==> src/rtl/riscv_pkg.sv <==
// Shared pipeline definitions: datapath widths, ALUOp classes and the control
// bundle that travels down the ID/EX, EX/MEM and MEM/WB registers.
package riscv_pkg;

  localparam int XLEN = 64;
  localparam int RA_W = 5;

  localparam logic [1:0] ALUOP_LDST   = 2'b00;
  localparam logic [1:0] ALUOP_BRANCH = 2'b01;
  localparam logic [1:0] ALUOP_RTYPE  = 2'b10;

  typedef struct packed {
    logic       reg_write;
    logic       mem_read;
    logic       mem_write;
    logic       mem_to_reg;
    logic       branch;
    logic       alu_src;
    logic [1:0] alu_op;
  } ctrl_t;

  localparam ctrl_t CTRL_NOP = '0;

endpackage

==> src/rtl/hazard_detect.sv <==
// Load-use hazard compare: the instruction in EX is a load whose destination
// is read by the instruction currently in decode.
module hazard_detect
  import riscv_pkg::*;
#(
  parameter int ADDR_W = RA_W
) (
  input  logic              ex_valid_i,
  input  logic              ex_mem_read_i,
  input  logic [ADDR_W-1:0] ex_rd_i,
  input  logic [ADDR_W-1:0] rs1_i,
  input  logic [ADDR_W-1:0] rs2_i,
  output logic              stall_o
);

  always_comb begin
    stall_o = ex_valid_i & ex_mem_read_i & (ex_rd_i != '0) &
              ((ex_rd_i == rs1_i) | (ex_rd_i == rs2_i));
  end

endmodule

==> src/rtl/id_ex_stage.sv <==
// ID/EX pipeline register with writeback bypass into the captured operands,
// load-use stall generation, bubble insertion on stall/flush and a stall counter.
module id_ex_stage
  import riscv_pkg::ctrl_t;
  import riscv_pkg::CTRL_NOP;
#(
  parameter int XLEN  = riscv_pkg::XLEN,
  parameter int RA_W  = riscv_pkg::RA_W,
  parameter int CNT_W = 32
) (
  input  logic             clock,
  input  logic             reset,
  input  logic [XLEN-1:0]  PC_in,
  input  logic [RA_W-1:0]  rs1,
  input  logic [RA_W-1:0]  rs2,
  input  logic [RA_W-1:0]  rd,
  input  logic [XLEN-1:0]  Read_Data_1,
  input  logic [XLEN-1:0]  Read_Data_2,
  input  logic [XLEN-1:0]  Imm,
  input  logic [3:0]       Funct4,
  input  logic             RegWrite,
  input  logic             MemRead,
  input  logic             MemWrite,
  input  logic             MemtoReg,
  input  logic             Branch,
  input  logic             ALUSrc,
  input  logic [1:0]       ALUOp,
  input  logic             WB_RegWrite,
  input  logic [RA_W-1:0]  WB_rd,
  input  logic [XLEN-1:0]  WB_Data,
  input  logic             Flush,
  output logic [XLEN-1:0]  EX_PC,
  output logic [XLEN-1:0]  EX_Data_1,
  output logic [XLEN-1:0]  EX_Data_2,
  output logic [XLEN-1:0]  EX_Imm,
  output logic [RA_W-1:0]  EX_rs1,
  output logic [RA_W-1:0]  EX_rs2,
  output logic [RA_W-1:0]  EX_rd,
  output logic [3:0]       EX_Funct4,
  output logic [1:0]       EX_ALUOp,
  output logic             EX_RegWrite,
  output logic             EX_MemRead,
  output logic             EX_MemWrite,
  output logic             EX_MemtoReg,
  output logic             EX_Branch,
  output logic             EX_ALUSrc,
  output logic             EX_valid,
  output logic             Stall,
  output logic             PC_Write,
  output logic             IF_ID_Write,
  output logic [CNT_W-1:0] Stall_Count
);

  logic [XLEN-1:0]  pc_q, pc_d, data1_q, data1_d, data2_q, data2_d, imm_q, imm_d;
  logic [RA_W-1:0]  rs1_q, rs1_d, rs2_q, rs2_d, rd_q, rd_d;
  logic [3:0]       funct4_q, funct4_d;
  ctrl_t            ctrl_q, ctrl_d, ctrl_in;
  logic             valid_q, valid_d;
  logic [CNT_W-1:0] stall_cnt_q, stall_cnt_d;
  logic             stall;

  // The register file writes on the same edge we capture, so its read port
  // still shows the old value; take the writeback data directly instead.
  function automatic logic [XLEN-1:0] operand_sel(
    input logic [RA_W-1:0] rs_a,
    input logic [XLEN-1:0] rf_data
  );
    if (rs_a == '0)
      return '0;
    else if (WB_RegWrite && (WB_rd == rs_a))
      return WB_Data;
    else
      return rf_data;
  endfunction

  hazard_detect #(.ADDR_W(RA_W)) u_hazard_detect (
    .ex_valid_i    (valid_q),
    .ex_mem_read_i (ctrl_q.mem_read),
    .ex_rd_i       (rd_q),
    .rs1_i         (rs1),
    .rs2_i         (rs2),
    .stall_o       (stall)
  );

  always_comb begin
    ctrl_in = '{reg_write:  RegWrite,
                mem_read:   MemRead,
                mem_write:  MemWrite,
                mem_to_reg: MemtoReg,
                branch:     Branch,
                alu_src:    ALUSrc,
                alu_op:     ALUOp};

    pc_d     = '0;
    data1_d  = '0;
    data2_d  = '0;
    imm_d    = '0;
    rs1_d    = '0;
    rs2_d    = '0;
    rd_d     = '0;
    funct4_d = '0;
    ctrl_d   = CTRL_NOP;
    valid_d  = 1'b0;

    // Flush and stall both leave an all-zero bubble behind.
    if (!Flush && !stall) begin
      pc_d     = PC_in;
      data1_d  = operand_sel(rs1, Read_Data_1);
      data2_d  = operand_sel(rs2, Read_Data_2);
      imm_d    = Imm;
      rs1_d    = rs1;
      rs2_d    = rs2;
      rd_d     = rd;
      funct4_d = Funct4;
      ctrl_d   = ctrl_in;
      valid_d  = 1'b1;
    end

    stall_cnt_d = stall ? stall_cnt_q + CNT_W'(1) : stall_cnt_q;
  end

  always_ff @(posedge clock) begin
    if (reset) begin
      pc_q        <= '0;
      data1_q     <= '0;
      data2_q     <= '0;
      imm_q       <= '0;
      rs1_q       <= '0;
      rs2_q       <= '0;
      rd_q        <= '0;
      funct4_q    <= '0;
      ctrl_q      <= CTRL_NOP;
      valid_q     <= 1'b0;
      stall_cnt_q <= '0;
    end else begin
      pc_q        <= pc_d;
      data1_q     <= data1_d;
      data2_q     <= data2_d;
      imm_q       <= imm_d;
      rs1_q       <= rs1_d;
      rs2_q       <= rs2_d;
      rd_q        <= rd_d;
      funct4_q    <= funct4_d;
      ctrl_q      <= ctrl_d;
      valid_q     <= valid_d;
      stall_cnt_q <= stall_cnt_d;
    end
  end

  assign EX_PC       = pc_q;
  assign EX_Data_1   = data1_q;
  assign EX_Data_2   = data2_q;
  assign EX_Imm      = imm_q;
  assign EX_rs1      = rs1_q;
  assign EX_rs2      = rs2_q;
  assign EX_rd       = rd_q;
  assign EX_Funct4   = funct4_q;
  assign EX_ALUOp    = ctrl_q.alu_op;
  assign EX_RegWrite = ctrl_q.reg_write;
  assign EX_MemRead  = ctrl_q.mem_read;
  assign EX_MemWrite = ctrl_q.mem_write;
  assign EX_MemtoReg = ctrl_q.mem_to_reg;
  assign EX_Branch   = ctrl_q.branch;
  assign EX_ALUSrc   = ctrl_q.alu_src;
  assign EX_valid    = valid_q;
  assign Stall       = stall;
  assign PC_Write    = ~stall;
  assign IF_ID_Write = ~stall;
  assign Stall_Count = stall_cnt_q;

endmodule

==> config.mk <==
export PLATFORM = ihp-sg13g2
export DESIGN_NAME = id_ex_stage
export DESIGN_NICKNAME = d
export VERILOG_FILES = /design/src/rtl/riscv_pkg.sv /design/src/rtl/hazard_detect.sv /design/src/rtl/id_ex_stage.sv
export SDC_FILE = /design/constraint.sdc
export NUM_CORES = 1
export LEC_CHECK = 0
export ABC_AREA = 1
export BUFFER_PORTS_ARGS = -buffer_cell sg13g2_buf_4
export CORE_UTILIZATION = 47
export DETAILED_ROUTE_END_ITERATION = 10
export PLACE_DENSITY_LB_ADDON = 0.05
export SETUP_SLACK_MARGIN = 0.15
export SYNTH_ARGS = -nofsm -noshare
export SYNTH_HDL_FRONTEND = slang
export SYNTH_SLANG_ARGS = --single-unit
export TNS_END_PERCENT = 5
==> constraint.sdc <==
create_clock -name clock -period 2.3 [get_ports clock]
set_input_delay 0.115 -clock clock [delete_from_list [all_inputs] [get_ports clock]]
set_output_delay 0.115 -clock clock [all_outputs]
set_load 0.01 [all_outputs]
==> reports/summary.txt, run 1 <==
Fill cells: 1,023
# diodes: 0
Io pins: 675
Critical path buffers and inverters: 6
Bufs on Longest Clock Path: 3
Critical path launch point type: primary input
Share of layout cells above drive strength 1: 0.2912
Clock sink total: 316
Vias: 15,390
Synth Instances: 1,138
Final WL: 105,100 um
Tap cells: 0
Grt total ovfl: 0
Cell Rows: 57
RSZ-0062 raised after global routing: yes
Clock Skew: 0.009192 ns
DP Wirelength: 60,750 um
Remaining DRCs: 0
Slowest cell on crit path: dlygate4sd3_1
Antenna Nets Post-Route: 0
FF/Latch Area: 0.01548 mm^2
Setup crit end kind: flop
Setup crit start: rs1[2]
Cell Chain, Critical Path: dlygate4sd3_1 -> buf_4 -> xor2_1 -> a221oi_1 -> nand4_1 -> o21ai_1 -> and2_2 -> nor3_2 -> o21ai_1 -> buf_4 -> buf_1 -> buf_2 -> a21oi_1 -> dlygate4sd3_1
Inserted Clock Buffers: 49
Slowest stage delay, CP: 0.44 ns
Port bufs: 674
DP Cell Count: 2,158
Fmax: 460.1 MHz
Flop-to-flop setup slack: 0.17 ns
Root Driver: buf_8
CP delay by family, top: buffers and inverters
Final Max Slew Viols: 0
Maximum vdd drop: 4.662 mV
Status: finished, final reports clean
Post-layout min period: 2.173 ns
Reg2reg end: EX_Data_2[42]
DR iter-0 viols: 1,908
CP endpoint: EX_Data_2[42]
DIE HEIGHT: 253.0 um
Die area: 0.06398 mm^2
Final hold vios: 0
Cell depth of the worst flop-to-flop path: 12
Initial antenna violation count: 0
Die X: 253.0 um
WP data arrival: 2.36 ns
Vias in the first global route: 14,860
WL per Instance: 40.39 um
PwrDens: 321.4 mW/mm^2
Total negative slack: 0 ns
DRT Pass-1 Iters: 5
Nets: 2,960
Critical Path RT: 2.49 ns
Min-delay worst type: primary input to flop
CORE AREA: 0.04685 mm^2
Starting density of the core: 0.4766
Slew margin rel.: 0.9042
Synthesis-to-finish area growth: 92.52%
Synth warnings: 1
Synthesized area: 0.02233 mm^2
CTS tree: built
Cell variety after synth: 31
Largest net degree at the start of global routing: 9
CP Max Fanout: 8
Yosys reg bits: 316
GPL Wtd Cong: 0.6431
Crit share post-route: 0.9449
Global-route wire length before repair: 145,100 um
Fin cells: 2,603
H-tree lvl count: 3
Worst-Skew Late Latency: 0.32 ns
Final setup viols: 0
CP Depth: 14
Clock transition at the registers of the reported paths: 0.03 ns
CP Class: primary input to flop
Static leakage: 803.8 nW
Max-fanout violation count: 0
Post-synthesis sequential area ratio: 0.6934
Synth Area per Inst: 19.62 um^2
Worst Max-Slew Pin Slew: 0.2403 ns
Worst R2R Start: EX_rd[0]
GRT Util Overall: 0.2098
Vias per cell: 5.912
Maxcap violations: 0
Combined area of the multi-input logic cells: 0.006120 mm^2
==> layout by cell type, fill, tap and decap left out, types with 2 or more instances in the layout <==
cell type,n
a21oi_1,141
a221oi_1,2
a22oi_1,2
buf_1,104
buf_16,40
buf_2,7
buf_4,676
buf_8,9
dfrbpq_1,315
dlygate4sd3_1,379
inv_1,35
inv_2,4
inv_4,2
nand2_1,292
nand2_2,6
nand3_1,8
nand3b_1,2
nand4_1,3
nor2_1,37
nor2_2,3
nor2b_1,152
nor2b_2,4
nor3_1,24
nor3_2,4
nor4_1,2
o21ai_1,6
tiehi,316
xnor2_1,9
xor2_1,14
==> kinds of logic (layout without fill, tap and decap cells) <==
| group | count (synthesis) | after routing | synth area share |
|---|---|---|---|
| flops | 316 | 316 | 0.6934 |
| simple gates | 539 | 539 | 0.1954 |
| xor+xnor | 23 | 23 | 0.01495 |
| other cells | 1 | 316 | 0.0003251 |
| compound gates | 153 | 153 | 0.06322 |
| buf+inv | 106 | 1256 | 0.03275 |
==> worst min path at each step <==
stage,startpoint,end,slack (ns),depth (start not counted)
final,Read_Data_1[29],EX_Data_1[29],0.03,3
after detailed placement,PC_in[63],EX_PC[63],0.27,2
after CTS,WB_Data[9],EX_Data_1[9],0.002,3
after global placement,Imm[24],EX_Imm[24],0.27,2
after global routing,WB_Data[6],EX_Data_1[6],0.0006,3
after floorplan,Flush,EX_valid,0.19,1
==> area by class of cell <==
cell class / instances / share of cell area
Clock buffer: 49 / 0.04715
Clock inverter: 1 / 0.0002533
Inverter: 40 / 0.005361
Multi-Input combinational cell: 715 / 0.1424
Sequential cell: 316 / 0.3602
Tie cell: 316 / 0.05336
Timing Repair Buffer: 1166 / 0.3913
==> per-layer routing <==
metal | wire, um | track usage | vias up | share of wire
Metal5 | 575 | 0.002087 | - | 0.0055
Metal4 | 11250 | 0.03707 | 42 | 0.11
Metal2 | 52420 | 0.5485 | 7661 | 0.50
Metal1 | - | - | 6493 | -
Metal3 | 40890 | 0.2848 | 1194 | 0.39
==> power by group <==
group | internal (mW) | switching [mW]
logic | 0.914 | 0.622
registers | 7.67 | 0.0634
clock network | 2.81 | 1.73
==> metrics by stage <==
stage          power [mW]  area (um^2)  utilization  hold WS [ns]  setup slack (ns)
2_1_floorplan       8.041        24610            -        0.1916            0.6841
3_3_place_gp        8.714        34600       0.7385        0.2679            0.3771
3_5_place_dp        8.731        34600       0.7385        0.2691            0.3194
4_1_cts             13.48        42820       0.9141      0.001513            0.1557
5_1_grt             14.02        42980       0.9175     0.0005636           0.04781
6_report            13.82        42980       0.9175       0.03014            0.1267
==> worst reg2reg max path: stages (launching register included) <==
cell and delay [ns]:
dfrbpq_1 0.23, inv_1 0.06, a221oi_1 0.17, nand4_1 0.15
o21ai_1 0.07, and2_2 0.18, nor3_2 0.08, o21ai_1 0.06
buf_4 0.15, buf_1 0.13, buf_2 0.19, a21oi_1 0.10
dlygate4sd3_1 0.44
==> state kept, by name (all words and copies together) (netlist names), 4 cells and up <==
| register | count |
|---|---|
| EX_Data_1 | 64 |
| EX_Data_2 | 64 |
| EX_Funct4 | 4 |
| EX_Imm | 64 |
| EX_PC | 64 |
| EX_rd | 5 |
| EX_rs1 | 5 |
| EX_rs2 | 5 |
| Stall_Count | 32 |
==> Yosys cell counts, drive strengths merged <==
| cell | instances | area [um^2] |
|---|---|---|
| nor2 | 40 | 301.2 |
| nand4 | 3 | 32.66 |
| a21o | 1 | 12.70 |
| nand2 | 298 | 2181 |
| and2 | 1 | 9.072 |
| nand3b | 2 | 25.40 |
| xor2 | 14 | 203.2 |
| a221oi | 2 | 29.03 |
| nor4 | 2 | 21.77 |
| tiehi | 1 | 7.258 |
| xnor2 | 9 | 130.6 |
| o21ai | 6 | 54.43 |
| nor2b | 156 | 1430 |
| a22oi | 2 | 21.70 |
| and3 | 1 | 12.70 |
| inv | 40 | 226.8 |
| a21oi | 142 | 1294 |
| nand3 | 8 | 72.58 |
| nor3 | 28 | 275.8 |
| dfrbpq | 316 | 15480 |
| buf | 66 | 504.4 |
==> repair_timing <==
action	4_1_cts	5_1_grt
resized for setup	0	14
hold endpoints to repair	286	0
hold buffers	379	0
setup buffers	0	16
setup endpoints to repair	0	131
(Power assumes the default switching activity.)
==> run 2, diff against run 1 <==
--- a/config.mk
+++ b/config.mk
@@ -11,7 +11,9 @@
 export DETAILED_ROUTE_END_ITERATION = 10
 export PLACE_DENSITY_LB_ADDON = 0.05
 export SETUP_SLACK_MARGIN = 0.15
+export SLEW_MARGIN = 15
 export SYNTH_ARGS = -nofsm -noshare
 export SYNTH_HDL_FRONTEND = slang
+export SYNTH_HIERARCHICAL = 1
 export SYNTH_SLANG_ARGS = --single-unit
 export TNS_END_PERCENT = 5
==> run 2 against run 1 <==
Worst hold slack lost 0.011 ns. Sequential power barely moved. Clock power up 1%. Global-route usage fell by 1.9 points. First-iteration DRC count shrank 19%.
==> reports/summary.txt, run 2 <==
Remaining DRCs: 0 (unchanged)
Vias in the first global route: 14,070 (-5.3%)
Most frequent cells in the layout: buf_4 (671), tiehi (316), dfrbpq_1 (311), dlygate4sd3_1 (305), inv_1 (161)
Most common cell after layout, fill and taps aside: buf_4
Final setup viols: 0 (unchanged)
WL per Instance: 40.78 um (+0.96%)
Synthesized area: 0.02212 mm^2 (-0.90%)
Synth Instances: 1,125 (-1.1%)
Cell Rows: 57 (unchanged)
Fmax: 455.3 MHz (-1.1%)
Static leakage: 843.1 nW (+4.9%)
Maxcap violations: 0 (unchanged)
Max-fanout violation count: 0 (unchanged)
Cell variety after synth: 25 (-19%)
Clock transition at the registers of the reported paths: 0.03 ns (about the same)
Yosys reg bits: 316 (unchanged)
Die X: 252.0 um (-0.39%)
Worst Max-Slew Pin Slew: 0.3702 ns (+0.1299 ns)
Min-delay worst type: primary input to flop
H-tree lvl count: 3 (unchanged)
WP data arrival: 2.38 ns (+0.02 ns)
Top FF cell, synth: dfrbpq_1
Nets: 2,888 (-2.4%)
Metal2 WL: 52,840 um (+0.80%)
DIE HEIGHT: 252.0 um (-0.39%)
CP Max Fanout: 7 (-1)
Setup crit end kind: flop
GPL Wtd Cong: 0.6239 (-3.0%)
Count leader, synth: dfrbpq_1
DR iter-0 viols: 1,555 (-19%)
Root Driver: buf_8
Worst-Skew Late Latency: 0.31 ns (about the same)
Port bufs: 674 (unchanged)
Starting density of the core: 0.4743 (-0.002205)
Critical path launch point type: flop
Post-synthesis sequential area ratio: 0.6997 (+0.006309)
Initial antenna violation count: 0 (unchanged)
Io pins: 675 (unchanged)
Bufs on Longest Clock Path: 3 (unchanged)
Synth area leaders: dfrbpq_1 (70%), nor2b_1 (6.3%), a21oi_1 (5.9%), o21ai_1 (5.5%), inv_1 (4.0%)
Clock sink total: 316 (unchanged)
Final core occ: 0.8983 (-0.01915)
Final hold vios: 0 (unchanged)
Status: finished, final reports clean
Antenna Nets Post-Route: 0 (unchanged)
Total negative slack: 0 ns (unchanged)
Synth area leader: dfrbpq_1
Slew margin rel.: 0.8524 (-0.05182)
Inserted Clock Buffers: 49 (unchanged)
CTS tree: built
Clock Skew: 0.009986 ns (+0.0007943 ns)
Crit share post-route: 0.9550 (+0.01010)
DR WL Metal3: 38,860 um (-5.0%)
Post-layout min period: 2.197 ns (+0.02324 ns)
Critical Path RT: 2.48 ns (about the same)
Synthesis-to-finish area growth: 89.38%
CORE AREA: 0.04664 mm^2 (-0.44%)
# diodes: 0 (unchanged)
CP delay by family, top: simple AND/OR/NAND/NOR gates
GRT Util Overall: 0.1910 (-0.01882)
Die area: 0.06349 mm^2 (-0.78%)
DP Cell Count: 2,148 (-0.46%)
Vias: 14,940 (-2.9%)
Global-route wire length before repair: 130,100 um (-10%)
Share of Yosys cell area claimed by the top area cell type: 0.6997 (+0.006309)
Slowest stage delay, CP: 0.22 ns (-0.22 ns)
Cell Chain, Critical Path: xor2_1 -> nor2_1 -> nor2b_2 -> nor2_2 -> nor2b_2 -> inv_2 -> nor3_2 -> nand3_1 -> nor3_2 -> nand3_1 -> inv_2 -> nand2_2 -> nor2_2 -> buf_1 -> nand2_2 -> a21oi_1
Tap cells: 0 (unchanged)
Final Max Slew Viols: 0 (unchanged)
Largest net degree at the start of global routing: 9 (unchanged)
Total power: 13.85 mW (+0.22%)
Routed length on Metal4: 10,990 um (-2.3%)
Synth Area per Inst: 19.67 um^2 (+0.24%)
Post-synth top cells: dfrbpq_1 (316), inv_1 (163), nor2b_1 (153), a21oi_1 (144), o21ai_1 (135)
Slowest cell on crit path: dfrbpq_2
Synth warnings: 4 (+3)
Vias per cell: 5.903 (-0.16%)
Maximum vdd drop: 9.771 mV (+110%)
Fin cells: 2,531 (-2.8%)
Critical path buffers and inverters: 3 (-3)
CP Class: flop to flop
Share of layout cells above drive strength 1: 0.3050 (+0.01382)
Grt total ovfl: 0 (unchanged)
DRT Pass-1 Iters: 5 (unchanged)
RSZ-0062 raised after global routing: yes
DP Wirelength: 59,150 um (-2.6%)
PwrDens: 330.5 mW/mm^2 (+2.8%)
Final WL: 103,200 um (-1.8%)
## run 2: cell count changes after synthesis, moves of 8 or more
cell,change
nor2_1,+8
xor2_1,-11
nand2_1,-267
o21ai_1,+129
inv_1,+126
## run 2: worst min-delay path, cell delays in order
cell     delay, ns
buf_4         0.06
o21ai_1       0.09
a21oi_1       0.03
## run 2: cells by family (layout without fill, tap and decap cells)
group | after synthesis | in the layout | share of synthesized area
AO/OA/AOI/OAI | 281 | 281 | 0.1157
XOR/XNOR | 12 | 12 | 0.007873
buffers and inverters | 231 | 1322 | 0.06257
flip-flops | 316 | 316 | 0.6997
other | 1 | 316 | 0.0003280
AND/OR/NAND/NOR | 284 | 284 | 0.1138
## run 2: final timing paths
path	from	cells after the start	to	slack [ns]
worst max-delay path	EX_rd[3]	16	Stall_Count[30]	0.10
worst min-delay path	WB_Data[5]	3	EX_Data_2[5]	0.02
worst max register to register	EX_rd[3]	16	Stall_Count[30]	0.10
worst min register to register	Stall_Count[25]	2	Stall_Count[25]	0.33
## run 2: timing repair
action | 4_1_cts | 5_1_grt
hold endpoints to repair | 285 | 7
hold buffers | 303 | 7
pin swaps | 3 | 10
resized for setup | 0 | 28
gates cloned | 0 | 0
setup buffers | 3 | 20
endpoints found under the setup margin | 7 | 67
## run 2: final cells by class
| class | instances | area, um^2 |
|---|---|---|
| repair buffers | 1106 | 15870 |
| flip-flops and latches | 316 | 15490 |
| multi-input cells | 577 | 5298 |
| fillers | 1076 | 4743 |
| tie cells | 316 | 2293 |
| clock buffers | 49 | 2027 |
| inverters | 166 | 916.3 |
| clock inverters | 1 | 10.89 |
## run 2: routing by layer
layer | part of all wire | GRT usage
Metal2 | 0.51 | 0.5028
Metal3 | 0.38 | 0.2584
Metal4 | 0.11 | 0.02807
Metal5 | 0.0050 | 0.002544
## run 2: power breakdown
| part | switching [mW] | internal (mW) | total, mW |
|---|---|---|---|
| logic | 0.631 | 0.873 | 1.50 |
| clock network | 1.79 | 2.82 | 4.61 |
| registers | 0.0643 | 7.67 | 7.73 |
## run 2: per-stage QoR
stage	cell area [um^2]	setup slack (ns)	hold slack, ns
6_report	41900	0.1035	0.01935
5_1_grt	41900	0.01324	-0.002675
4_1_cts	41540	0.1512	0.00003186
3_5_place_dp	34530	0.09991	0.2645
3_3_place_gp	34530	0.2270	0.2605
2_1_floorplan	24410	0.3755	0.1814
==> run 3, diff against run 2 <==
--- a/config.mk
+++ b/config.mk
@@ -7,7 +7,9 @@
 export LEC_CHECK = 0
 export ABC_AREA = 1
 export BUFFER_PORTS_ARGS = -buffer_cell sg13g2_buf_4
-export CORE_UTILIZATION = 47
+export CELL_PAD_IN_SITES_DETAIL_PLACEMENT = 0
+export CELL_PAD_IN_SITES_GLOBAL_PLACEMENT = 1
+export CORE_UTILIZATION = 36
 export DETAILED_ROUTE_END_ITERATION = 10
 export PLACE_DENSITY_LB_ADDON = 0.05
 export SETUP_SLACK_MARGIN = 0.15
==> run 3 against run 2 <==
Flip-flop and latch count is the same. Highest routed layer unchanged. Worst hold slack better by 0.0034 ns. Largest power group unchanged. Total power is 2.3% lower. Largest cell class unchanged.
==> reports/summary.txt, run 3 (same netlist as run 2, synthesis figures left out) <==
Inserted Clock Buffers: 49 (unchanged)
Final hold vios: 0 (unchanged)
Clock sink total: 316 (unchanged)
Fill cells: 2,645 (+150%)
Io pins: 675 (unchanged)
Final Max Slew Viols: 0 (unchanged)
Cell Rows: 65 (+14%)
Status: finished, final reports clean
Max-fanout violation count: 0 (unchanged)
Post-layout min period: 2.040 ns (-0.1566 ns)
Worst Max-Slew Pin Slew: 0.2445 ns (-0.1257 ns)
Maximum vdd drop: 11.46 mV (+17%)
GRT Util Overall: 0.1217 (-0.06926)
CP Max Fanout: 7 (unchanged)
Worst-Skew Late Latency: 0.31 ns (about the same)
Flop-to-flop setup slack: 0.30 ns (+0.20 ns)
Place WS: 0.1337 ns (+0.03380 ns)
DP Cell Count: 2,148 (unchanged)
Starting density of the core: 0.3643 (-0.1101)
# diodes: 0 (unchanged)
Vias: 12,410 (-17%)
Die area: 0.08004 mm^2 (+26%)
Fmax: 490.2 MHz (+7.7%)
Remaining DRCs: 0 (unchanged)
Fin cells: 2,565 (+1.3%)
Nets: 2,922 (+1.2%)
DRT Pass-1 Iters: 4 (-1)
H-tree lvl count: 3 (unchanged)
Bufs on Longest Clock Path: 3 (unchanged)
DP Wirelength: 59,360 um (+0.35%)
Share of layout cells above drive strength 1: 0.2940 (-0.01106)
GPL Wtd Cong: 0.6065 (-2.8%)
Vias in the first global route: 12,980 (-7.7%)
CORE AREA: 0.06074 mm^2 (+30%)
WP data arrival: 2.23 ns (-0.15 ns)
Setup crit end kind: flop
Clock Skew: 0.01006 ns (+0.00007003 ns)
Clock transition at the registers of the reported paths: 0.03 ns (about the same)
Crit share post-route: 0.8869 (-0.06811)
Most common cell after layout, fill and taps aside: buf_4
Port bufs: 674 (unchanged)
Worst hold margin: 0.02274 ns (+0.003396 ns)
FF/Latch Area: 0.01548 mm^2 (about the same)
Maxcap violations: 0 (unchanged)
Tap cells: 0 (unchanged)
Grt total ovfl: 0 (unchanged)
WL per Instance: 29.82 um (-27%)
Vias per cell: 4.837 (-18%)
Final WS setup: 0.2601 ns (+0.1566 ns)
Initial antenna violation count: 0 (unchanged)
DIE HEIGHT: 282.9 um (+12%)
Final WL: 76,490 um (-26%)
CP Class: primary input to flop
Most frequent cells in the layout: buf_4 (674), dlygate4sd3_1 (349), tiehi (316), dfrbpq_1 (315), inv_1 (161)
Critical Path RT: 2.49 ns (about the same)
Global-route wire length before repair: 108,100 um (-17%)
CTS tree: built
Total negative slack: 0 ns (unchanged)
RSZ-0062 raised after global routing: yes
Root Driver: buf_8
Synthesis-to-finish area growth: 91.46%
DR iter-0 viols: 653 (-58%)
PwrDens: 319.5 mW/mm^2 (-3.3%)
Antenna Nets Post-Route: 0 (unchanged)
Largest net degree at the start of global routing: 9 (unchanged)
Min-delay worst type: primary input to flop
Final setup viols: 0 (unchanged)
Die X: 282.9 um (+12%)
Slew margin rel.: 0.9025 (+0.05012)
Combined area of the multi-input logic cells: 0.005269 mm^2 (-0.55%)
Critical path launch point type: primary input
Static leakage: 1610 nW (+91%)
==> run 3: cell types whose count changed in the layout (fill, tap and decap cells not counted), sizes merged <==
cell	delta
buf	-5
dlygate4sd2	-5
dlygate4sd3	+44
==> run 3: worst paths after layout <==
check / startpoint / end / cells past startpoint
min reg2reg: Stall_Count[21] / Stall_Count[21] / 2
max reg2reg: EX_rd[4] / EX_Data_1[48] / 11
min: WB_Data[36] / EX_Data_2[36] / 3
max: rs2[3] / Stall_Count[29] / 18
==> run 3: final cells by class <==
class | count | area share
tie cells | 316 | 0.05414
inverters | 166 | 0.02163
flip-flops and latches | 316 | 0.3655
multi-input cells | 577 | 0.1244
repair buffers | 1140 | 0.3863
clock buffers | 49 | 0.04784
clock inverters | 1 | 0.0002570
==> run 3: timing repair <==
action                     in CTS  in global routing
hold endpoints to repair      284                  3
setup buffers                   1                 17
setup endpoints to repair       3                 42
pin swaps                       1                  8
hold buffers                  346                  3
gates resized for setup         0                  8
cloned                          0                  0
==> run 3: report_power, final <==
part           switching (mW)  internal [mW]  total (mW)
Sequential             0.0442           7.67        7.72
Clock                    1.59           2.81        4.40
Combinational           0.518          0.896        1.41
==> run 3: critical path, stage by stage <==
cell and delay, ns:
dlygate4sd3_1 0.37, buf_4 0.09, xor2_1 0.09, nor2_1 0.08, nor2b_1 0.11, nor2_1 0.05
nor2b_2 0.14, inv_2 0.06, nor3_2 0.12, nand3_1 0.18, nor3_2 0.16, nand3_1 0.14
inv_2 0.06, nand2_2 0.09, nor2_2 0.17, nand2_2 0.09, nand2_1 0.05, nor2_2 0.04
==> run 3: stage by stage <==
| step | area [um^2] | total power, mW | util |
|---|---|---|---|
| after floorplan | 24410 | 8.060 | - |
| after global placement | 34470 | 8.754 | 0.5675 |
| after detailed placement | 34470 | 8.762 | 0.5675 |
| after CTS | 42160 | 13.54 | 0.6942 |
| after global routing | 42360 | 13.86 | 0.6974 |
| final | 42360 | 13.53 | 0.6974 |
==> run 3: metal layers <==
| layer | routed length [um] | track usage | up-vias |
|---|---|---|---|
| Metal2 | 41800 | 0.3076 | 5781 |
| Metal3 | 33390 | 0.1911 | 215 |
| Metal5 | 10 | 0 | - |
| Metal1 | - | - | 6408 |
| Metal4 | 1295 | 0 | 2 |
